**config.mk**
```make
export PLATFORM = asap7
export DESIGN_NAME = l1_refill_initiator
export DESIGN_NICKNAME = d
export VERILOG_FILES = /design/src/rtl/l1_refill_initiator.sv
export SDC_FILE = /design/constraint.sdc
export NUM_CORES = 1
export LEC_CHECK = 0
export BUFFER_PORTS_ARGS = -buffer_cell BUFx4_ASAP7_75t_R
export CAP_MARGIN = 40
export CELL_PAD_IN_SITES_DETAIL_PLACEMENT = 1
export CELL_PAD_IN_SITES_GLOBAL_PLACEMENT = 2
export CORE_UTILIZATION = 38
export CORNER = TC
export DETAILED_ROUTE_END_ITERATION = 8
export GPL_ROUTABILITY_DRIVEN = 1
export PLACE_DENSITY_LB_ADDON = 0.1
export SLEW_MARGIN = 0
export SYNTH_ARGS = -nofsm -noshare
export SYNTH_HDL_FRONTEND = slang
export SYNTH_SLANG_ARGS = --single-unit
```
**constraint.sdc**
```tcl
# times in ps, capacitances in fF
create_clock -name CLK -period 2610 [get_ports CLK]
set_input_delay 130.5 -clock CLK [delete_from_list [all_inputs] [get_ports CLK]]
set_output_delay 130.5 -clock CLK [all_outputs]
set_load 5 [all_outputs]
```
**src/rtl/l1_refill_initiator.sv**
```systemverilog
// l1_refill_initiator
// Cache-side initiator for the L1-to-L2 read channel. A miss from the L1
// controller becomes one burst word address on the L2 address channel. The
// block then collects BLOCK_WORDS beats into a line buffer, flags the missed
// (critical) word, and hands the complete line back to the cache.
//
// Optional build macro: L1_REFILL_CRITICAL_WORD_FIRST_EN
//   defined   - the burst starts at the missed word. L2 returns the beats in
//               wrapping order, so the first beat is the critical word.
//   undefined - the burst starts at the line base and the beats arrive in
//               sequential order.
//
// Ports:
//   CLK, RST                 clock (rising edge); async active-high reset
//   MISS_VALID/READY         refill request handshake from the cache
//   MISS_ADDRESS             word address of the missed word
//   ADDRESS_TO_L2_VALID/READY, ADDRESS_TO_L2
//                            burst start address to L2
//   DATA_FROM_L2_VALID/READY, DATA_FROM_L2
//                            data beats from L2
//   CRITICAL_VALID           one-cycle pulse: CRITICAL_WORD updated
//   CRITICAL_WORD            missed word, held until the next one arrives
//   FILL_VALID/READY         completed line handshake to the cache
//   FILL_ADDRESS, FILL_LINE  line base word address and line contents
//   BUSY                     high whenever not idle
module l1_refill_initiator #(
  parameter int ADDRESS_WIDTH = 32,
  parameter int L2_BUS_WIDTH  = 32,
  parameter int BLOCK_WORDS   = 8
) (
  input  logic                                  CLK,
  input  logic                                  RST,
  input  logic                                  MISS_VALID,
  output logic                                  MISS_READY,
  input  logic [ADDRESS_WIDTH-3:0]              MISS_ADDRESS,
  output logic                                  ADDRESS_TO_L2_VALID,
  input  logic                                  ADDRESS_TO_L2_READY,
  output logic [ADDRESS_WIDTH-3:0]              ADDRESS_TO_L2,
  input  logic                                  DATA_FROM_L2_VALID,
  output logic                                  DATA_FROM_L2_READY,
  input  logic [L2_BUS_WIDTH-1:0]               DATA_FROM_L2,
  output logic                                  CRITICAL_VALID,
  output logic [L2_BUS_WIDTH-1:0]               CRITICAL_WORD,
  output logic                                  FILL_VALID,
  input  logic                                  FILL_READY,
  output logic [ADDRESS_WIDTH-3:0]              FILL_ADDRESS,
  output logic [L2_BUS_WIDTH*BLOCK_WORDS-1:0]   FILL_LINE,
  output logic                                  BUSY
);

  localparam int WAW = ADDRESS_WIDTH - 2;
  localparam int IW  = $clog2(BLOCK_WORDS);
  localparam int LW  = L2_BUS_WIDTH * BLOCK_WORDS;

  typedef enum logic [1:0] {IDLE, ADDR, DATA, FILL} state_t;

  state_t state, state_next;

  logic [WAW-1:0]          l2_address_q;
  logic [WAW-1:0]          line_base_q;
  logic [IW-1:0]           crit_idx_q;
  logic [IW-1:0]           beat_cnt_q;
  logic [LW-1:0]           line_q;
  logic [L2_BUS_WIDTH-1:0] crit_word_q;
  logic                    crit_valid_q;

  logic           accept_miss;
  logic           addr_fire;
  logic           beat_fire;
  logic           last_beat;
  logic [IW-1:0]  start_idx;
  logic [IW-1:0]  write_idx;
  logic [IW-1:0]  miss_idx;
  logic [WAW-1:0] miss_base;

  assign accept_miss = (state == IDLE) && MISS_VALID;
  assign addr_fire   = (state == ADDR) && ADDRESS_TO_L2_READY;
  assign beat_fire   = (state == DATA) && DATA_FROM_L2_VALID;
  assign last_beat   = beat_fire && (beat_cnt_q == IW'(BLOCK_WORDS - 1));
  assign miss_idx    = MISS_ADDRESS[IW-1:0];
  assign miss_base   = {MISS_ADDRESS[WAW-1:IW], {IW{1'b0}}};

  // In the wrapping build the first beat belongs to the missed word, so the
  // start index is the critical index. In the sequential build it is the
  // line base. The IW-bit sum wraps modulo BLOCK_WORDS on its own.
`ifdef L1_REFILL_CRITICAL_WORD_FIRST_EN
  assign start_idx = crit_idx_q;
`else
  assign start_idx = '0;
`endif
  assign write_idx = start_idx + beat_cnt_q;

  always_ff @(posedge CLK or posedge RST) begin
    if (RST) state <= IDLE;
    else     state <= state_next;
  end

  always_comb begin
    state_next = state;
    case (state)
      IDLE:    if (MISS_VALID)          state_next = ADDR;
      ADDR:    if (ADDRESS_TO_L2_READY) state_next = DATA;
      DATA:    if (last_beat)           state_next = FILL;
      FILL:    if (FILL_READY)          state_next = IDLE;
      default:                          state_next = IDLE;
    endcase
  end

  // Datapath. Reset wipes everything so that an aborted burst leaves no
  // partial line, address or critical word behind.
  always_ff @(posedge CLK or posedge RST) begin
    if (RST) begin
      l2_address_q <= '0;
      line_base_q  <= '0;
      crit_idx_q   <= '0;
      beat_cnt_q   <= '0;
      line_q       <= '0;
      crit_word_q  <= '0;
      crit_valid_q <= 1'b0;
    end else begin
      if (accept_miss) begin
        line_base_q <= miss_base;
        crit_idx_q  <= miss_idx;
`ifdef L1_REFILL_CRITICAL_WORD_FIRST_EN
        l2_address_q <= MISS_ADDRESS;
`else
        l2_address_q <= miss_base;
`endif
      end
      if (addr_fire) beat_cnt_q <= '0;
      if (beat_fire) begin
        beat_cnt_q <= beat_cnt_q + 1'b1;
        for (int i = 0; i < BLOCK_WORDS; i++) begin
          if (write_idx == IW'(i)) line_q[i*L2_BUS_WIDTH +: L2_BUS_WIDTH] <= DATA_FROM_L2;
        end
        if (write_idx == crit_idx_q) crit_word_q <= DATA_FROM_L2;
      end
      crit_valid_q <= beat_fire && (write_idx == crit_idx_q);
    end
  end

  assign MISS_READY          = (state == IDLE);
  assign ADDRESS_TO_L2_VALID = (state == ADDR);
  assign DATA_FROM_L2_READY  = (state == DATA);
  assign FILL_VALID          = (state == FILL);
  assign BUSY                = (state != IDLE);
  assign ADDRESS_TO_L2       = l2_address_q;
  assign FILL_ADDRESS        = line_base_q;
  assign FILL_LINE           = line_q;
  assign CRITICAL_WORD       = crit_word_q;
  assign CRITICAL_VALID      = crit_valid_q;

endmodule

```
**asap7_excerpts/config.mk**
```make
# Excerpt of asap7/config.mk
# A value set with ?= is a default, which the design's own settings replace.
export DONT_USE_CELLS          = *x1p*_ASAP7* *xp*_ASAP7*
export DONT_USE_CELLS          += SDF* ICG*
export IO_PLACER_H             ?= M4
export IO_PLACER_V             ?= M5
export PLACE_DENSITY ?= 0.60
export MIN_ROUTING_LAYER       ?= M2
export MIN_CLK_ROUTING_LAYER   ?= M4
export MAX_ROUTING_LAYER       ?= M7
```
**asap7_excerpts/tech.lef**
```lef
# Excerpt of asap7/lef/asap7_tech_1x_201209.lef
LAYER M2
  TYPE ROUTING ;
  DIRECTION HORIZONTAL ;
  WIDTH 0.018 ;
  PITCH 0.045 0.036 ;
END M2
LAYER M3
  TYPE ROUTING ;
  DIRECTION VERTICAL ;
  PITCH 0.036 ;
  WIDTH 0.018 ;
END M3
LAYER M4
  TYPE ROUTING ;
  DIRECTION HORIZONTAL ;
  PITCH 0.048 ;
  WIDTH 0.024 ;
END M4
LAYER M5
  TYPE ROUTING ;
  DIRECTION VERTICAL ;
  PITCH 0.048 ;
  WIDTH 0.024 ;
END M5
LAYER M6
  TYPE ROUTING ;
  DIRECTION HORIZONTAL ;
  PITCH 0.064 ;
  WIDTH 0.032 ;
END M6
LAYER M7
  TYPE ROUTING ;
  DIRECTION VERTICAL ;
  PITCH 0.064 ;
  WIDTH 0.032 ;
  TYPE ROUTING ;
  DIRECTION VERTICAL ;
END M7
# Excerpt of asap7/lef/asap7sc7p5t_28_R_1x_220121a.lef
SITE asap7sc7p5t
  CLASS CORE ;
  SIZE 0.054 BY 0.270 ;
END asap7sc7p5t
```
**asap7_excerpts/setRC.tcl**
```tcl
# Excerpt of asap7/setRC.tcl
# kohm/um and fF/um, for estimates until the routed wires are extracted.
set_layer_rc -layer M2 -resistance 4.62311E-02 -capacitance 1.84542E-01
set_layer_rc -layer M3 -resistance 3.63251E-02 -capacitance 1.53955E-01
set_layer_rc -layer M4 -resistance 2.03083E-02 -capacitance 1.89434E-01
set_layer_rc -layer M5 -resistance 1.93005E-02 -capacitance 1.71593E-01
set_layer_rc -layer M6 -resistance 1.18619E-02 -capacitance 1.76146E-01
set_layer_rc -layer M7 -resistance 1.25311E-02 -capacitance 1.47030E-01
set_wire_rc -signal -resistance 3.23151E-02 -capacitance 1.73323E-01
set_wire_rc -clock -resistance 5.13971E-02 -capacitance 1.44549E-01
```
**asap7_excerpts/cells.lib**
```liberty
/* An excerpt, not the whole library; the values are those that the flow read. Cells: for some kinds
   of gate, the type with the most instances after synthesis of the first run. Some cells of the
   worst setup path after synthesis of the first run are included. Delay tables are given for some
   arcs of that path. Further tables are examples, with their first few index points only. Units and
   nominal conditions, the same in each file, are given once. Everything else is left out. */
/* asap7/lib/NLDM/asap7sc7p5t_INVBUF_RVT_TT_nldm_220122.lib.gz */
library (asap7sc7p5t_INVBUF_RVT_TT_nldm_211120) {
  delay_model : table_lookup;
  capacitive_load_unit (1,ff);
  leakage_power_unit : "1pW";
  time_unit : "1ps";
  voltage_unit : "1V";
  nom_temperature : 25;
  nom_voltage : 0.7;
  operating_conditions (PVT_0P7V_25C) {
    process : 1;
    temperature : 25;
    voltage : 0.7;
  }
  lu_table_template (delay_template_7x7_x1) {
    variable_1 : input_net_transition;
    variable_2 : total_output_net_capacitance;
  }
  cell (INVx1_ASAP7_75t_R) {
    area : 0.04374;
    leakage_power () {
      value : 51.1588;
    }
    pin (Y) {
      direction : output;
      function : "!A";
      timing () {
        related_pin : "A";
        timing_sense : negative_unate;
        timing_type : combinational;
        cell_rise (delay_template_7x7_x1) {
          index_1 ("5, 10, 20, 40, 80, 160, 320");
          index_2 ("0.72, 1.44, 2.88, 5.76, 11.52, 23.04, 46.08");
          values ( \
            "6.90715, 9.84125, 15.5755, 26.9756, 49.6911, 95.0852, 185.841", \
            "8.69936, 11.6159, 17.3129, 28.738, 51.4415, 96.774, 187.526", \
            "11.5932, 15.2686, 21.1646, 32.4575, 55.0418, 100.506, 191.151", \
            "15.6899, 20.6986, 28.2361, 39.9619, 62.513, 107.798, 198.791", \
            "21.0838, 28.1233, 38.7407, 54.3196, 77.9532, 123.03, 213.516", \
            "28.5652, 38.3047, 53.061, 74.7708, 106.1, 154.007, 243.749", \
            "38.8422, 52.0426, 72.259, 102.852, 146.785, 210.057, 305.864" \
          );
        }
      }
    }
    pin (A) {
      direction : input;
      capacitance : 0.619928;
      rise_capacitance : 0.619928;
      fall_capacitance : 0.619647;
    }
  }
}
/* asap7/lib/NLDM/asap7sc7p5t_OA_RVT_TT_nldm_211120.lib.gz */
library (asap7sc7p5t_OA_RVT_TT_nldm_211120) {
  power_lut_template (power_template_7x7_x1) {
    variable_1 : input_transition_time;
    variable_2 : total_output_net_capacitance;
  }
  cell (OA21x2_ASAP7_75t_R) {
    area : 0.10206;
    leakage_power () {
      value : 177.822;
    }
    pin (Y) {
      direction : output;
      function : "(A1 * B) + (A2 * B)";
      internal_power () {
        related_pin : "B";
        when : "(!A1 * A2)";
        rise_power (power_template_7x7_x1) {
          index_1 ("5, 10, 20");
          index_2 ("1.44, 2.88");
          values ( \
            "0.171632, 0.179926", \
            "0.167973, 0.176017", \
            "0.163838, 0.167562" \
          );
        }
      }
    }
    pin (A1) {
      direction : input;
      capacitance : 0.554684;
      rise_capacitance : 0.547145;
      fall_capacitance : 0.554684;
    }
    pin (A2) {
      direction : input;
      capacitance : 0.584891;
      rise_capacitance : 0.583924;
      fall_capacitance : 0.584891;
    }
    pin (B) {
      direction : input;
      capacitance : 0.572654;
      rise_capacitance : 0.572654;
      fall_capacitance : 0.565111;
    }
  }
}
/* asap7/lib/NLDM/asap7sc7p5t_SEQ_RVT_TT_nldm_220123.lib */
library (asap7sc7p5t_SEQ_RVT_TT_nldm_220123) {
  lu_table_template (delay_template_7x7) {
    variable_1 : input_net_transition;
    variable_2 : total_output_net_capacitance;
  }
  power_lut_template (passive_power_template_7x1) {
    variable_1 : input_transition_time;
  }
  cell (DFFASRHQNx1_ASAP7_75t_R) {
    area : 0.37908;
    leakage_power () {
      value : 288.555;
    }
    pin (QN) {
      direction : output;
      function : "IQN";
      timing () {
        related_pin : "CLK";
        timing_sense : non_unate;
        timing_type : rising_edge;
        cell_fall (delay_template_7x7) {
          index_1 ("5, 10, 20, 40, 80, 160, 320");
          index_2 ("0.72, 1.44, 2.88, 5.76, 11.52, 23.04, 46.08");
          values ( \
            "52.3163, 58.133, 67.2161, 80.6453, 102.26, 141.037, 216.121", \
            "54.0278, 59.8579, 68.9454, 82.3745, 103.994, 142.767, 217.848", \
            "57.3852, 63.2169, 72.3062, 85.7377, 107.359, 146.133, 221.215", \
            "63.0432, 68.8819, 77.9739, 91.4094, 113.046, 151.79, 226.828", \
            "71.2421, 77.1001, 86.1947, 99.6339, 121.274, 160.028, 235.072", \
            "82.509, 88.3227, 97.4044, 110.844, 132.466, 171.227, 246.26", \
            "97.6352, 103.419, 112.47, 125.896, 147.549, 186.348, 261.403" \
          );
        }
      }
    }
    pin (CLK) {
      direction : input;
      capacitance : 0.462899;
      rise_capacitance : 0.462899;
      fall_capacitance : 0.461096;
      internal_power () {
        when : "(!D * !RESETN * !SETN * !QN)";
        rise_power (passive_power_template_7x1) {
          index_1 ("5, 10");
          values ( \
            "0.267014, 0.264108" \
          );
        }
      }
    }
    pin (D) {
      direction : input;
      capacitance : 0.561679;
      rise_capacitance : 0.561679;
      fall_capacitance : 0.558755;
    }
    pin (RESETN) {
      direction : input;
      capacitance : 0.73979;
      rise_capacitance : 0.73979;
      fall_capacitance : 0.737324;
    }
    pin (SETN) {
      direction : input;
      capacitance : 1.07945;
      rise_capacitance : 1.07724;
      fall_capacitance : 1.07945;
    }
    ff (IQN,IQNN) {
      clear : "!SETN";
      clocked_on : "CLK";
      next_state : "!D";
      preset : "!RESETN";
    }
  }
}
/* asap7/lib/NLDM/asap7sc7p5t_SIMPLE_RVT_TT_nldm_211120.lib.gz */
library (asap7sc7p5t_SIMPLE_RVT_TT_nldm_211120) {
  lu_table_template (delay_template_7x7_x1) {
    variable_1 : input_net_transition;
    variable_2 : total_output_net_capacitance;
  }
  cell (AND2x2_ASAP7_75t_R) {
    area : 0.08748;
    pin (Y) {
      direction : output;
      function : "(A * B)";
      timing () {
        related_pin : "B";
        timing_sense : positive_unate;
        timing_type : combinational;
        cell_fall (delay_template_7x7_x1) {
          index_1 ("5, 10, 20, 40, 80, 160, 320");
          index_2 ("1.44, 2.88, 5.76, 11.52, 23.04, 46.08, 92.16");
          values ( \
            "19.0076, 22.1021, 27.4, 37.0981, 55.9564, 93.4625, 168.359", \
            "20.6979, 23.8095, 29.1045, 38.8141, 57.6798, 95.1968, 170.106", \
            "24.3725, 27.4639, 32.7735, 42.4365, 61.305, 98.8263, 173.737", \
            "30.8326, 34.0313, 39.3245, 49.0644, 67.8802, 105.382, 180.273", \
            "39.9316, 43.3393, 48.9381, 58.8166, 77.7734, 115.191, 190.062", \
            "52.7046, 56.5145, 62.5248, 72.6568, 91.5942, 129.17, 203.843", \
            "70.514, 74.9035, 81.5415, 92.181, 111.274, 148.692, 223.792" \
          );
        }
      }
    }
    pin (A) {
      direction : input;
      capacitance : 0.483326;
      rise_capacitance : 0.483326;
      fall_capacitance : 0.470103;
    }
    pin (B) {
      direction : input;
      capacitance : 0.526322;
      rise_capacitance : 0.526025;
      fall_capacitance : 0.526322;
    }
  }
}
```
=== The excerpt's cells in the synthesized netlist of the first run ===
{| class="wikitable"
|+ Instances and area
! cell !! count !! total area (sq um)
|-
| DFFASRHQNx1 || 324 || 122.822
|-
| INVx1 || 324 || 14.172
|-
| OA21x2 || 319 || 32.557
|-
| AND2x2 || 4 || 0.350
|-
| types not in the excerpt (23) || 492 || 44.586
|-
| total || 1463 || 214.486
|}

=== Slew, load and delay along the worst setup path after synthesis of the first run ===
No wires, ideal clock.

* Path type: register to output
* Launch clock arrival: 0.0 ps

{| class="wikitable"
|+ Arc by arc
! cell !! timing arc !! edges !! input transition (ps) !! fanout !! output load (fF) !! cell delay (ps)
|-
| DFFASRHQNx1 || CLK to QN || rise to fall || 0.0 || 7 || 5.57 || 78.0
|-
| AND2x2 || B to Y || fall to fall || 55.2 || 3 || 2.06 || 35.7
|-
| BUFx2 || A to Y || fall to fall || 13.4 || 10 || 5.66 || 29.5
|-
| BUFx2 || A to Y || fall to fall || 23.3 || 10 || 10.18 || 40.6
|-
| INVx1 || A to Y || fall to rise || 38.2 || 1 || 5.00 || 36.2
|}

* Arrival time: 220.1 ps
* Required time: 2479.5 ps
* Setup slack: 2259.4 ps

==> summary.md, run 1 <==
| Metric | Value |
|---|---|
| Post-cts gate resize count | `0` |
| Critical path cell sequence | `AND2x2 > BUFx4` |
| Yosys Warn Count | `1` |
| Detail Route M4 WL | `540 um` |
| M2 Wirelength | `2.282 mm` |
| Clk buf depth | `3` |
| Dpl hpwl | `4.047 mm` |
| Mapped Area | `214.5 um2` |
| Share of layout cells above drive strength 1 | `39.15%` |
| Root Driver | `BUFx8` |
| Vias per cell | `6.447` |
| Final worst path period share | `18.67%` |
| Unique masters post-synth | `27` |
| Final min period | `487.3 ps` |
| Yosys top cell by area | `DFFASRHQNx1` |
| Worst Tran Pin Value | `245.5 ps` |
| Wirelength per Cell | `2.501 um` |
| Peak supply drop | `0.0006430 V` |
| Largest cells by area after synthesis | `DFFASRHQNx1, OA21x2, NAND2x1, INVx1, BUFx3` |
| Internal reg-to-reg setup slack | `2144 ps` |
| Final hold vios | `0` |
| Global-route wire length before repair | `8.534 mm` |
| DRC Markers | `0` |
| Hold wc startpoint | `MISS_ADDRESS[8]` |
| Clk sinks | `324` |
| Synth Instances | `1463` |
| CTS tree | `done` |
| Status | `finished, final reports clean` |
| Final Non-Filler Cells | `2289` |
| RSZ-0062 raised after global routing | `false` |
| Post-layout util | `49.30%` |
| Finished Cell Area | `274.5 um2` |
| WHS Path Cells | `2` |
| Area grow syn2layout | `28.00%` |
| Reg clk slew, reported paths | `17 ps` |
| Rows | `87` |
| Worst Path Class, Setup | `reg2out` |
| 1st-iter DRT viols | `322` |
| Final Skew | `8.854 ps` |
| Register-to-Register Path Depth | `4` |
| Core Area | `556.9 um2` |
| Final RePlAce weighted congestion | `0.5714` |
| Die width | `25.76 um` |
| Reg2reg end | `state[0]` |
| Worst-Skew Late Latency | `90 ps` |
| Synth top area share | `57.26%` |
| Power Total | `0.8060 mW` |
| Synthesized area per cell | `0.1466 um2` |
| Routed vias | `14758` |
| # setup viols final | `0` |
| Post-synthesis sequential area ratio | `57.26%` |
| CP peak stage delay | `117 ps` |
| Max-slew violations | `0` |
| Buf+Inv Stages, Crit Path | `1` |
| Largest net degree at the start of global routing | `145` |
| WL final | `5.724 mm` |
| Crit path depth | `2` |
| Total GRT Usage | `10.20%` |
| Reg2Reg Launch Point | `state[1]` |
| Post-placement setup slack | `2092 ps` |
| F_max | `2052 MHz` |
| Arrival time at the worst endpoint | `357 ps` |
| Layout net count | `2170` |
| Total I/O pin count | `422` |
| PortBufs | `415` |
| Hold/Removal Path Class | `in2reg` |
| Commonest cells after routing, fill and taps aside | `BUFx4, DFFASRHQNx1, TIEHIx1` |
| Critical path capture point type | `output port` |
| Vias in the first global route | `13747` |
| Worst Hold Endpoint | `ADDRESS_TO_L2[8]` |
| Starting Density | `38.52%` |
| Dpl cells | `2252` |
| Post-place instance area | `265.5 um2` |
| DRT Pass-1 Iters | `4` |
| Pleak | `231.5 nW` |
| Max_slew headroom | `23.28%` |
| FF+latch count, synth | `324` |
| Most common cell after layout, fill and taps aside | `BUFx4` |
| Ant diodes | `0` |
| Postcts setup bufs | `0` |
| Critical Path Source Type | `flop` |
| Pwr per Cell Area | `2936 nW/um2` |
| Number of max-cap violations | `0` |
| Family with the most delay on the worst path | `flip-flops` |
| Die ar. | `663.4 um2` |
| Worst setup margin | `2123 ps` |
| Final setup TNS | `0 ps` |
| Critical-path top delay cell | `DFFASRHQNx1` |
| M3 wire len | `2.696 mm` |
| Grt ovf | `0` |
| Worst Path Required | `2480 ps` |
| H-Tree Depth | `1` |
| Antenna Nets Post-Route | `0` |
| CTS buffer count | `20` |
| CP max FO | `30` |
| Chip Height | `25.76 um` |
| Hold WS | `68.73 ps` |
| Hold-fix buffers, CTS | `0` |
final cells by class:
cell class,instances,area (um2)
Fill cell,3636,282.3
Sequential cell,324,122.8
Multi-Input combinational cell,671,64.12
Timing Repair Buffer,430,45.36
Tie cell,330,14.43
Inverter,325,14.30
Clock buffer,34,8.340
Tap cell,174,5.074
Clock inverter,1,0.08748
sequential cells by signal, indices dropped and copies added, names as in the netlist:
| register | cells |
|---|---|
| FILL_LINE | 256 |
| CRITICAL_WORD | 32 |
| ADDRESS_TO_L2 | 27 |
| beat_cnt_q | 3 |
| crit_idx_q | 3 |
| state | 2 |
| CRITICAL_VALID | 1 |
metal layers:
layer	global-route usage, %	vias to the layer above	share of wire, %
M1	-	5265	-
M2	24.10	8446	40
M3	20.01	812	47
M4	3.812	235	9.4
M5	2.267	0	3.6
M6	0	0	0
M7	0	-	0
synth_stat cells, drive strengths merged:
cell type / count
INV: 325
DFFASRHQN: 324
OA21: 319
NAND2: 263
BUF: 141
OR2: 33
AO21: 28
OR5: 9
AND2: 4
OAI21: 4
XOR2: 3
AND3: 2
NOR2: 2
AO32: 1
AOI21: 1
OA211: 1
OR3: 1
TIEHI: 1
TIELO: 1
cells by family after synthesis:
| group | share of synthesized area [%] |
|---|---|
| flip-flops | 57.26 |
| AND/OR/NAND/NOR | 12.96 |
| buffers and inverters | 12.80 |
| XOR/XNOR | 0.2311 |
| AO/OA/AOI/OAI | 16.70 |
| other | 0.04079 |
how the worst max path moves through the flow:
| stage | start | end |
|---|---|---|
| floorplan | RST | ADDRESS_TO_L2[10] |
| global placement | DATA_FROM_L2_VALID | state[0] |
| detailed placement | DATA_FROM_L2_VALID | state[0] |
| CTS | state[1] | BUSY |
| global route | state[1] | BUSY |
| finish | state[1] | MISS_READY |
power breakdown:
group	internal, mW	switching (mW)
Clock	0.0662	0.0518
Combinational	0.193	0.217
Sequential	0.237	0.0409
Power figures use the tool's default switching activity.
==> inputs of run 2 (changes only) <==
--- a/config.mk
+++ b/config.mk
@@ -9,7 +9,7 @@
 export CAP_MARGIN = 40
 export CELL_PAD_IN_SITES_DETAIL_PLACEMENT = 1
 export CELL_PAD_IN_SITES_GLOBAL_PLACEMENT = 2
-export CORE_UTILIZATION = 38
+export CORE_UTILIZATION = 32
 export CORNER = TC
 export DETAILED_ROUTE_END_ITERATION = 8
 export GPL_ROUTABILITY_DRIVEN = 1
==> constraint.sdc (replaced) <==
# times in ps, capacitances in fF
create_clock -name CLK -period 420 [get_ports CLK]
set_input_delay 21 -clock CLK [delete_from_list [all_inputs] [get_ports CLK]]
set_output_delay 21 -clock CLK [all_outputs]
set_load 5 [all_outputs]
==> run 2 against run 1 <==
Compared with the run above:
- die area up 17%
- clock power rose to 5.7 times the previous value
- via count up 8.4%
==> summary.md, run 2 (synthesis gave the netlist of run 1 again) <==
| Metric | Value |
|---|---|
| Most common cell after layout, fill and taps aside | `BUFx4` |
| Root Driver | `BUFx8` |
| Rows | `95` |
| Grt M4 use | `3.488%` |
| Detail Route M4 WL | `636 um` |
| Dpl hpwl | `4.271 mm` |
| Wirelength per Cell | `2.493 um` |
| Global-route wire length before repair | `9.207 mm` |
| M3 wire len | `2.905 mm` |
| Max_slew headroom | `26.82%` |
| Worst Path Class, Setup | `reg2out` |
| M2 usage | `23.36%` |
| Peak supply drop | `0.003979 V` |
| Critical Path Source Type | `flop` |
| Grt ovf | `0` |
| WHS Path Cells | `5` |
| Critical-path top delay cell | `DFFASRHQNx1` |
| Layer with the highest usage | `M2` |
| CTS tree | `done` |
| Critical path capture point type | `output port` |
| Core Area | `662.1 um2` |
| RSZ-0062 raised after global routing | `false` |
| Layout net count | `2373` |
| Area of the multi-input gates | `64.12 um2` |
| Postcts setup bufs | `0` |
| Vias in the first global route | `14730` |
| Hold/Removal Path Class | `in2reg` |
| Internal reg-to-reg setup slack | `65 ps` |
| Vias per cell | `6.268` |
| Number of max-cap violations | `0` |
| Routed vias | `15996` |
| Hold wc startpoint | `ADDRESS_TO_L2_READY` |
| Final worst path period share | `84.97%` |
| DRT Pass-1 Iters | `4` |
| 1st-iter DRT viols | `313` |
| Pwr per Cell Area | `17380 nW/um2` |
| CTS buffer count | `20` |
| Hold-fix buffers, CTS | `192` |
| Status | `finished, final reports clean` |
| Worst Path Required | `399 ps` |
| Worst Tran Pin Value | `234.2 ps` |
| M3 Resource Use GR | `18.56%` |
| Die ar. | `777.8 um2` |
| Area grow syn2layout | `34.92%` |
| Critical path cell sequence | `AND2x2 > BUFx3 > INVx1 > BUFx4` |
| Hold WS | `4.866 ps` |
| Dpl cells | `2329` |
| Antenna Nets Post-Route | `0` |
| Die width | `27.89 um` |
| Register-to-Register Path Depth | `5` |
| Power Total | `5.031 mW` |
| Final Non-Filler Cells | `2552` |
| Chip Height | `27.89 um` |
| Max reg flops | `256` |
| Total I/O pin count | `422` |
| Seq. cell area | `122.8 um2` |
| Starting Density | `32.40%` |
| Reg clk slew, reported paths | `17 ps` |
| M2 Wirelength | `2.575 mm` |
| Largest net degree at the start of global routing | `69` |
| F_max | `2802 MHz` |
| Post-cts gate resize count | `0` |
| Worst Hold Endpoint | `beat_cnt_q[0]` |
| Pleak | `242.4 nW` |
| Worst-Skew Late Latency | `92 ps` |
| CP peak stage delay | `99 ps` |
| Reg2Reg Launch Point | `state[1]` |
| PortBufs | `415` |
| Final RePlAce weighted congestion | `0.5514` |
| Ant diodes | `0` |
| Max-slew violations | `0` |
| Final min period | `356.9 ps` |
| Final hold vios | `0` |
| DRC Markers | `0` |
| # setup viols final | `0` |
| Final setup TNS | `0 ps` |
| CP max FO | `29` |
| WL final | `6.362 mm` |
| Final Skew | `11.53 ps` |
| Fillers | `4334` |
| Clk sinks | `324` |
| Share of layout cells above drive strength 1 | `44.38%` |
| Reg2reg end | `FILL_LINE[73]` |
| Clk buf depth | `3` |
| Total GRT Usage | `9.641%` |
| Commonest cells after routing, fill and taps aside | `BUFx4, DFFASRHQNx1, TIEHIx1` |
| Arrival time at the worst endpoint | `336 ps` |
| H-Tree Depth | `1` |
## run 2: changes by cell type in the layout (fill, tap and decap cells not counted), sizes merged
cell	delta
BUF	+199
## run 2: layer usage
layer,vias to the layer above,share of wire (%)
M3,919,46
M2,9164,40
M7,-,0
M4,246,10
M5,0,3.8
M1,5667,-
M6,0,0
## run 2: how the worst max path moves through the flow
stage / from / end / cells after the start
5_1_grt: state[1] / BUSY / 4
6_report: state[1] / BUSY / 4
2_1_floorplan: RST / ADDRESS_TO_L2[10] / 1
3_3_place_gp: beat_cnt_q[0] / CRITICAL_WORD[4] / 5
3_5_place_dp: beat_cnt_q[0] / CRITICAL_WORD[4] / 5
4_1_cts: state[1] / BUSY / 4
## run 2: critical path: cells and delay by family (launching register included)
kind | cells | cell delay, ps
flops | 1 | 99
buf+inv | 3 | 90
simple gates | 1 | 44
## run 2: per-stage QoR
stage	utilization [%]	cell area, um2	setup WS [ps]
finish	43.71	289.4	63.13
global route	43.71	289.4	53.04
CTS	43.71	289.4	64.47
detailed placement	40.50	268.1	90.02
global placement	40.50	268.1	92.82
floorplan	-	228.9	109.7
## run 2: where the power goes
part | switching [mW] | total [mW] | internal (mW)
clock | 0.319 | 0.671 | 0.352
combinational | 1.38 | 2.64 | 1.26
sequential | 0.250 | 1.72 | 1.47
total | 1.95 | 5.03 | 3.08
## run 2: area by class of cell
class / count / area share (%)
tie cells: 330 / 4.988
flip-flops and latches: 324 / 42.44
multi-input cells: 671 / 22.16
well taps: 238 / 2.398
clock buffers: 30 / 2.484
repair buffers: 633 / 20.54
clock inverters: 1 / 0.02519
inverters: 325 / 4.963
==> inputs of run 3 (changes only) <==
--- a/config.mk
+++ b/config.mk
@@ -9,7 +9,7 @@
 export CAP_MARGIN = 40
 export CELL_PAD_IN_SITES_DETAIL_PLACEMENT = 1
 export CELL_PAD_IN_SITES_GLOBAL_PLACEMENT = 2
-export CORE_UTILIZATION = 32
+export CORE_UTILIZATION = 36
 export CORNER = TC
 export DETAILED_ROUTE_END_ITERATION = 8
 export GPL_ROUTABILITY_DRIVEN = 1
==> constraint.sdc (replaced) <==
# times in ps, capacitances in fF
create_clock -name CLK -period 350 [get_ports CLK]
set_input_delay 17.5 -clock CLK [delete_from_list [all_inputs] [get_ports CLK]]
set_output_delay 17.5 -clock CLK [all_outputs]
set_load 5 [all_outputs]
==> run 3 against run 2 <==
Compared with the run above:
- global-route usage is 0.65 points higher
- total power is 20% higher
- final area is 0.63% lower
- clock-buffer cell count stayed put
- cell count is 2.4% lower
- flip-flop and latch count stayed put
- wire length is 4.7% lower
- register-to-register slack worse by 34 ps
- combinational power is 20% higher
- critical endpoint unchanged
- largest cell class unchanged
- highest routed layer unchanged
==> summary.md, run 3 (synthesis gave the netlist of run 1 again) <==
| Metric | Value |
|---|---|
| Status | `finished, final reports clean` |
| Routed vias | `15782` |
| Reg2Reg Launch Point | `beat_cnt_q[1]` |
| Ant diodes | `0` |
| Antenna Nets Post-Route | `0` |
| CP dominant cell by count | `BUFx3` |
| Starting Density | `36.24%` |
| Pleak | `242.3 nW` |
| H-Tree Depth | `1` |
| DRC Markers | `0` |
| Critical path cell sequence | `BUFx3 > AND2x2 > BUFx3 > INVx1 > BUFx4` |
| Worst Path Required | `333 ps` |
| Final hold vios | `0` |
| CTS tree | `done` |
| Post-placement setup slack | `41.27 ps` |
| Total GRT Usage | `10.29%` |
| Worst-Skew Late Latency | `88 ps` |
| Global-route wire length before repair | `9.016 mm` |
| Layout net count | `2369` |
| Psw | `2.333 mW` |
| Vias per cell | `6.333` |
| Die ar. | `697.4 um2` |
| F_max | `3060 MHz` |
| Max_slew headroom | `34.91%` |
| Final RePlAce weighted congestion | `0.5719` |
| Max-slew violations | `0` |
| Largest net degree at the start of global routing | `64` |
| Critical Path Source Type | `flop` |
| Power Total | `6.030 mW` |
| Rows | `90` |
| 1st-iter DRT viols | `328` |
| Critical path capture point type | `output port` |
| Root Driver | `BUFx8` |
| CTS buffer count | `19` |
| CP max FO | `29` |
| Clk sinks | `324` |
| Total I/O pin count | `422` |
| Post-layout util | `48.59%` |
| CP startpoint | `state[0]` |
| Max reg flops | `256` |
| Sequential power share | `34.1%` |
| Final min period | `326.8 ps` |
| Post-cts gate resize count | `0` |
| Hold/Removal Path Class | `in2reg` |
| Worst Tran Pin Value | `208.3 ps` |
| Arrival time at the worst endpoint | `309 ps` |
| Reg clk slew, reported paths | `18 ps` |
| Commonest cells after routing, fill and taps aside | `BUFx4, DFFASRHQNx1, TIEHIx1` |
| Area grow syn2layout | `34.06%` |
| Final setup TNS | `0 ps` |
| Chip Height | `26.41 um` |
| Critical-path top delay cell | `DFFASRHQNx1` |
| Dpl hpwl | `4.227 mm` |
| Vias in the first global route | `14804` |
| CP peak stage delay | `68 ps` |
| Most common cell after layout, fill and taps aside | `BUFx4` |
| Worst setup margin | `23.18 ps` |
| Hold wc startpoint | `DATA_FROM_L2[5]` |
| WL final | `6.061 mm` |
| Final worst path period share | `93.38%` |
| Wirelength per Cell | `2.432 um` |
| Internal power | `3.697 mW` |
| Grt ovf | `0` |
| # setup viols final | `0` |
| RSZ-0062 raised after global routing | `false` |
| Die width | `26.41 um` |
| Peak supply drop | `0.004712 V` |
| Final Skew | `8.461 ps` |
| Clk pwr share | `13.2%` |
| Clk buf depth | `3` |
| Worst Path Class, Setup | `reg2out` |
| Pwr per Cell Area | `20970 nW/um2` |
| Number of max-cap violations | `0` |
| Core Area | `591.8 um2` |
| PortBufs | `415` |
| DRT Pass-1 Iters | `4` |
| Net Sw Frac | `38.69%` |
| Gate power share | `52.7%` |
| Share of layout cells above drive strength 1 | `44.33%` |
run 3: cell types whose count changed in the layout (fill, tap and decap cells not counted):
cell,delta
BUFx2,-9
INVx5,+1
BUFx3,+4
BUFx16f,-2
BUFx8,+4
run 3: path summary, 6_finish.rpt:
path	slack (ps)	to	cells after the start
max	23	BUSY	5
min	7	FILL_LINE[37]	4
min in group asynchronous	16	FILL_LINE[158]	6
max reg2reg	31	FILL_LINE[59]	5
min reg2reg	70	FILL_LINE[214]	2
max in group asynchronous	198	FILL_LINE[4]	7
run 3: routing by layer:
metal	global-route usage [%]	vias up	wire length, um
M1	-	5661	-
M2	24.76	8993	2449
M3	20.19	894	2829
M4	3.552	234	574
M5	2.172	0	207
M6	0	0	0
M7	0	-	0
run 3: critical path: cells and delay by family (launching register included):
kind,cells,cell delay [ps]
buffers and inverters,4,122
flip-flops,1,68
AND/OR/NAND/NOR,1,24
run 3: per-stage QoR:
stage,hold slack [ps],cells,instance area [um2]
2_1_floorplan,27.83,1791,228.9
3_3_place_gp,42.51,2274,266.7
3_5_place_dp,40.95,2274,266.7
4_1_cts,2.124,2492,287.5
5_1_grt,2.488,2492,287.5
6_report,6.678,2492,287.5
run 3: power groups by stage:
stage          sequential [mW]  clock (mW)  combinational, mW
5_1_grt                   2.08       0.840               3.30
4_1_cts                   2.06       0.809               3.21
6_report                  2.06       0.795               3.18
3_3_place_gp              2.09           0               3.08
2_1_floorplan             2.05           0               2.13
3_5_place_dp              2.09           0               3.09
run 3: timing repair:
action | CTS | global route
hold buffers | 185 | 0
hold endpoints to repair | 399 | 0
setup buffers | 1 | 0
endpoints found under the setup margin | 2 | 0
run 3: area by class of cell:
type                            instances  area (um2)
Multi-Input combinational cell        671       64.12
Tie cell                              330       14.43
Timing Repair Buffer                  630       59.28
Clock buffer                           30       7.100
Tap cell                              180       5.249
Fill cell                            3985       304.3
Sequential cell                       324       122.8
Clock inverter                          2      0.1750
Inverter                              325       14.36
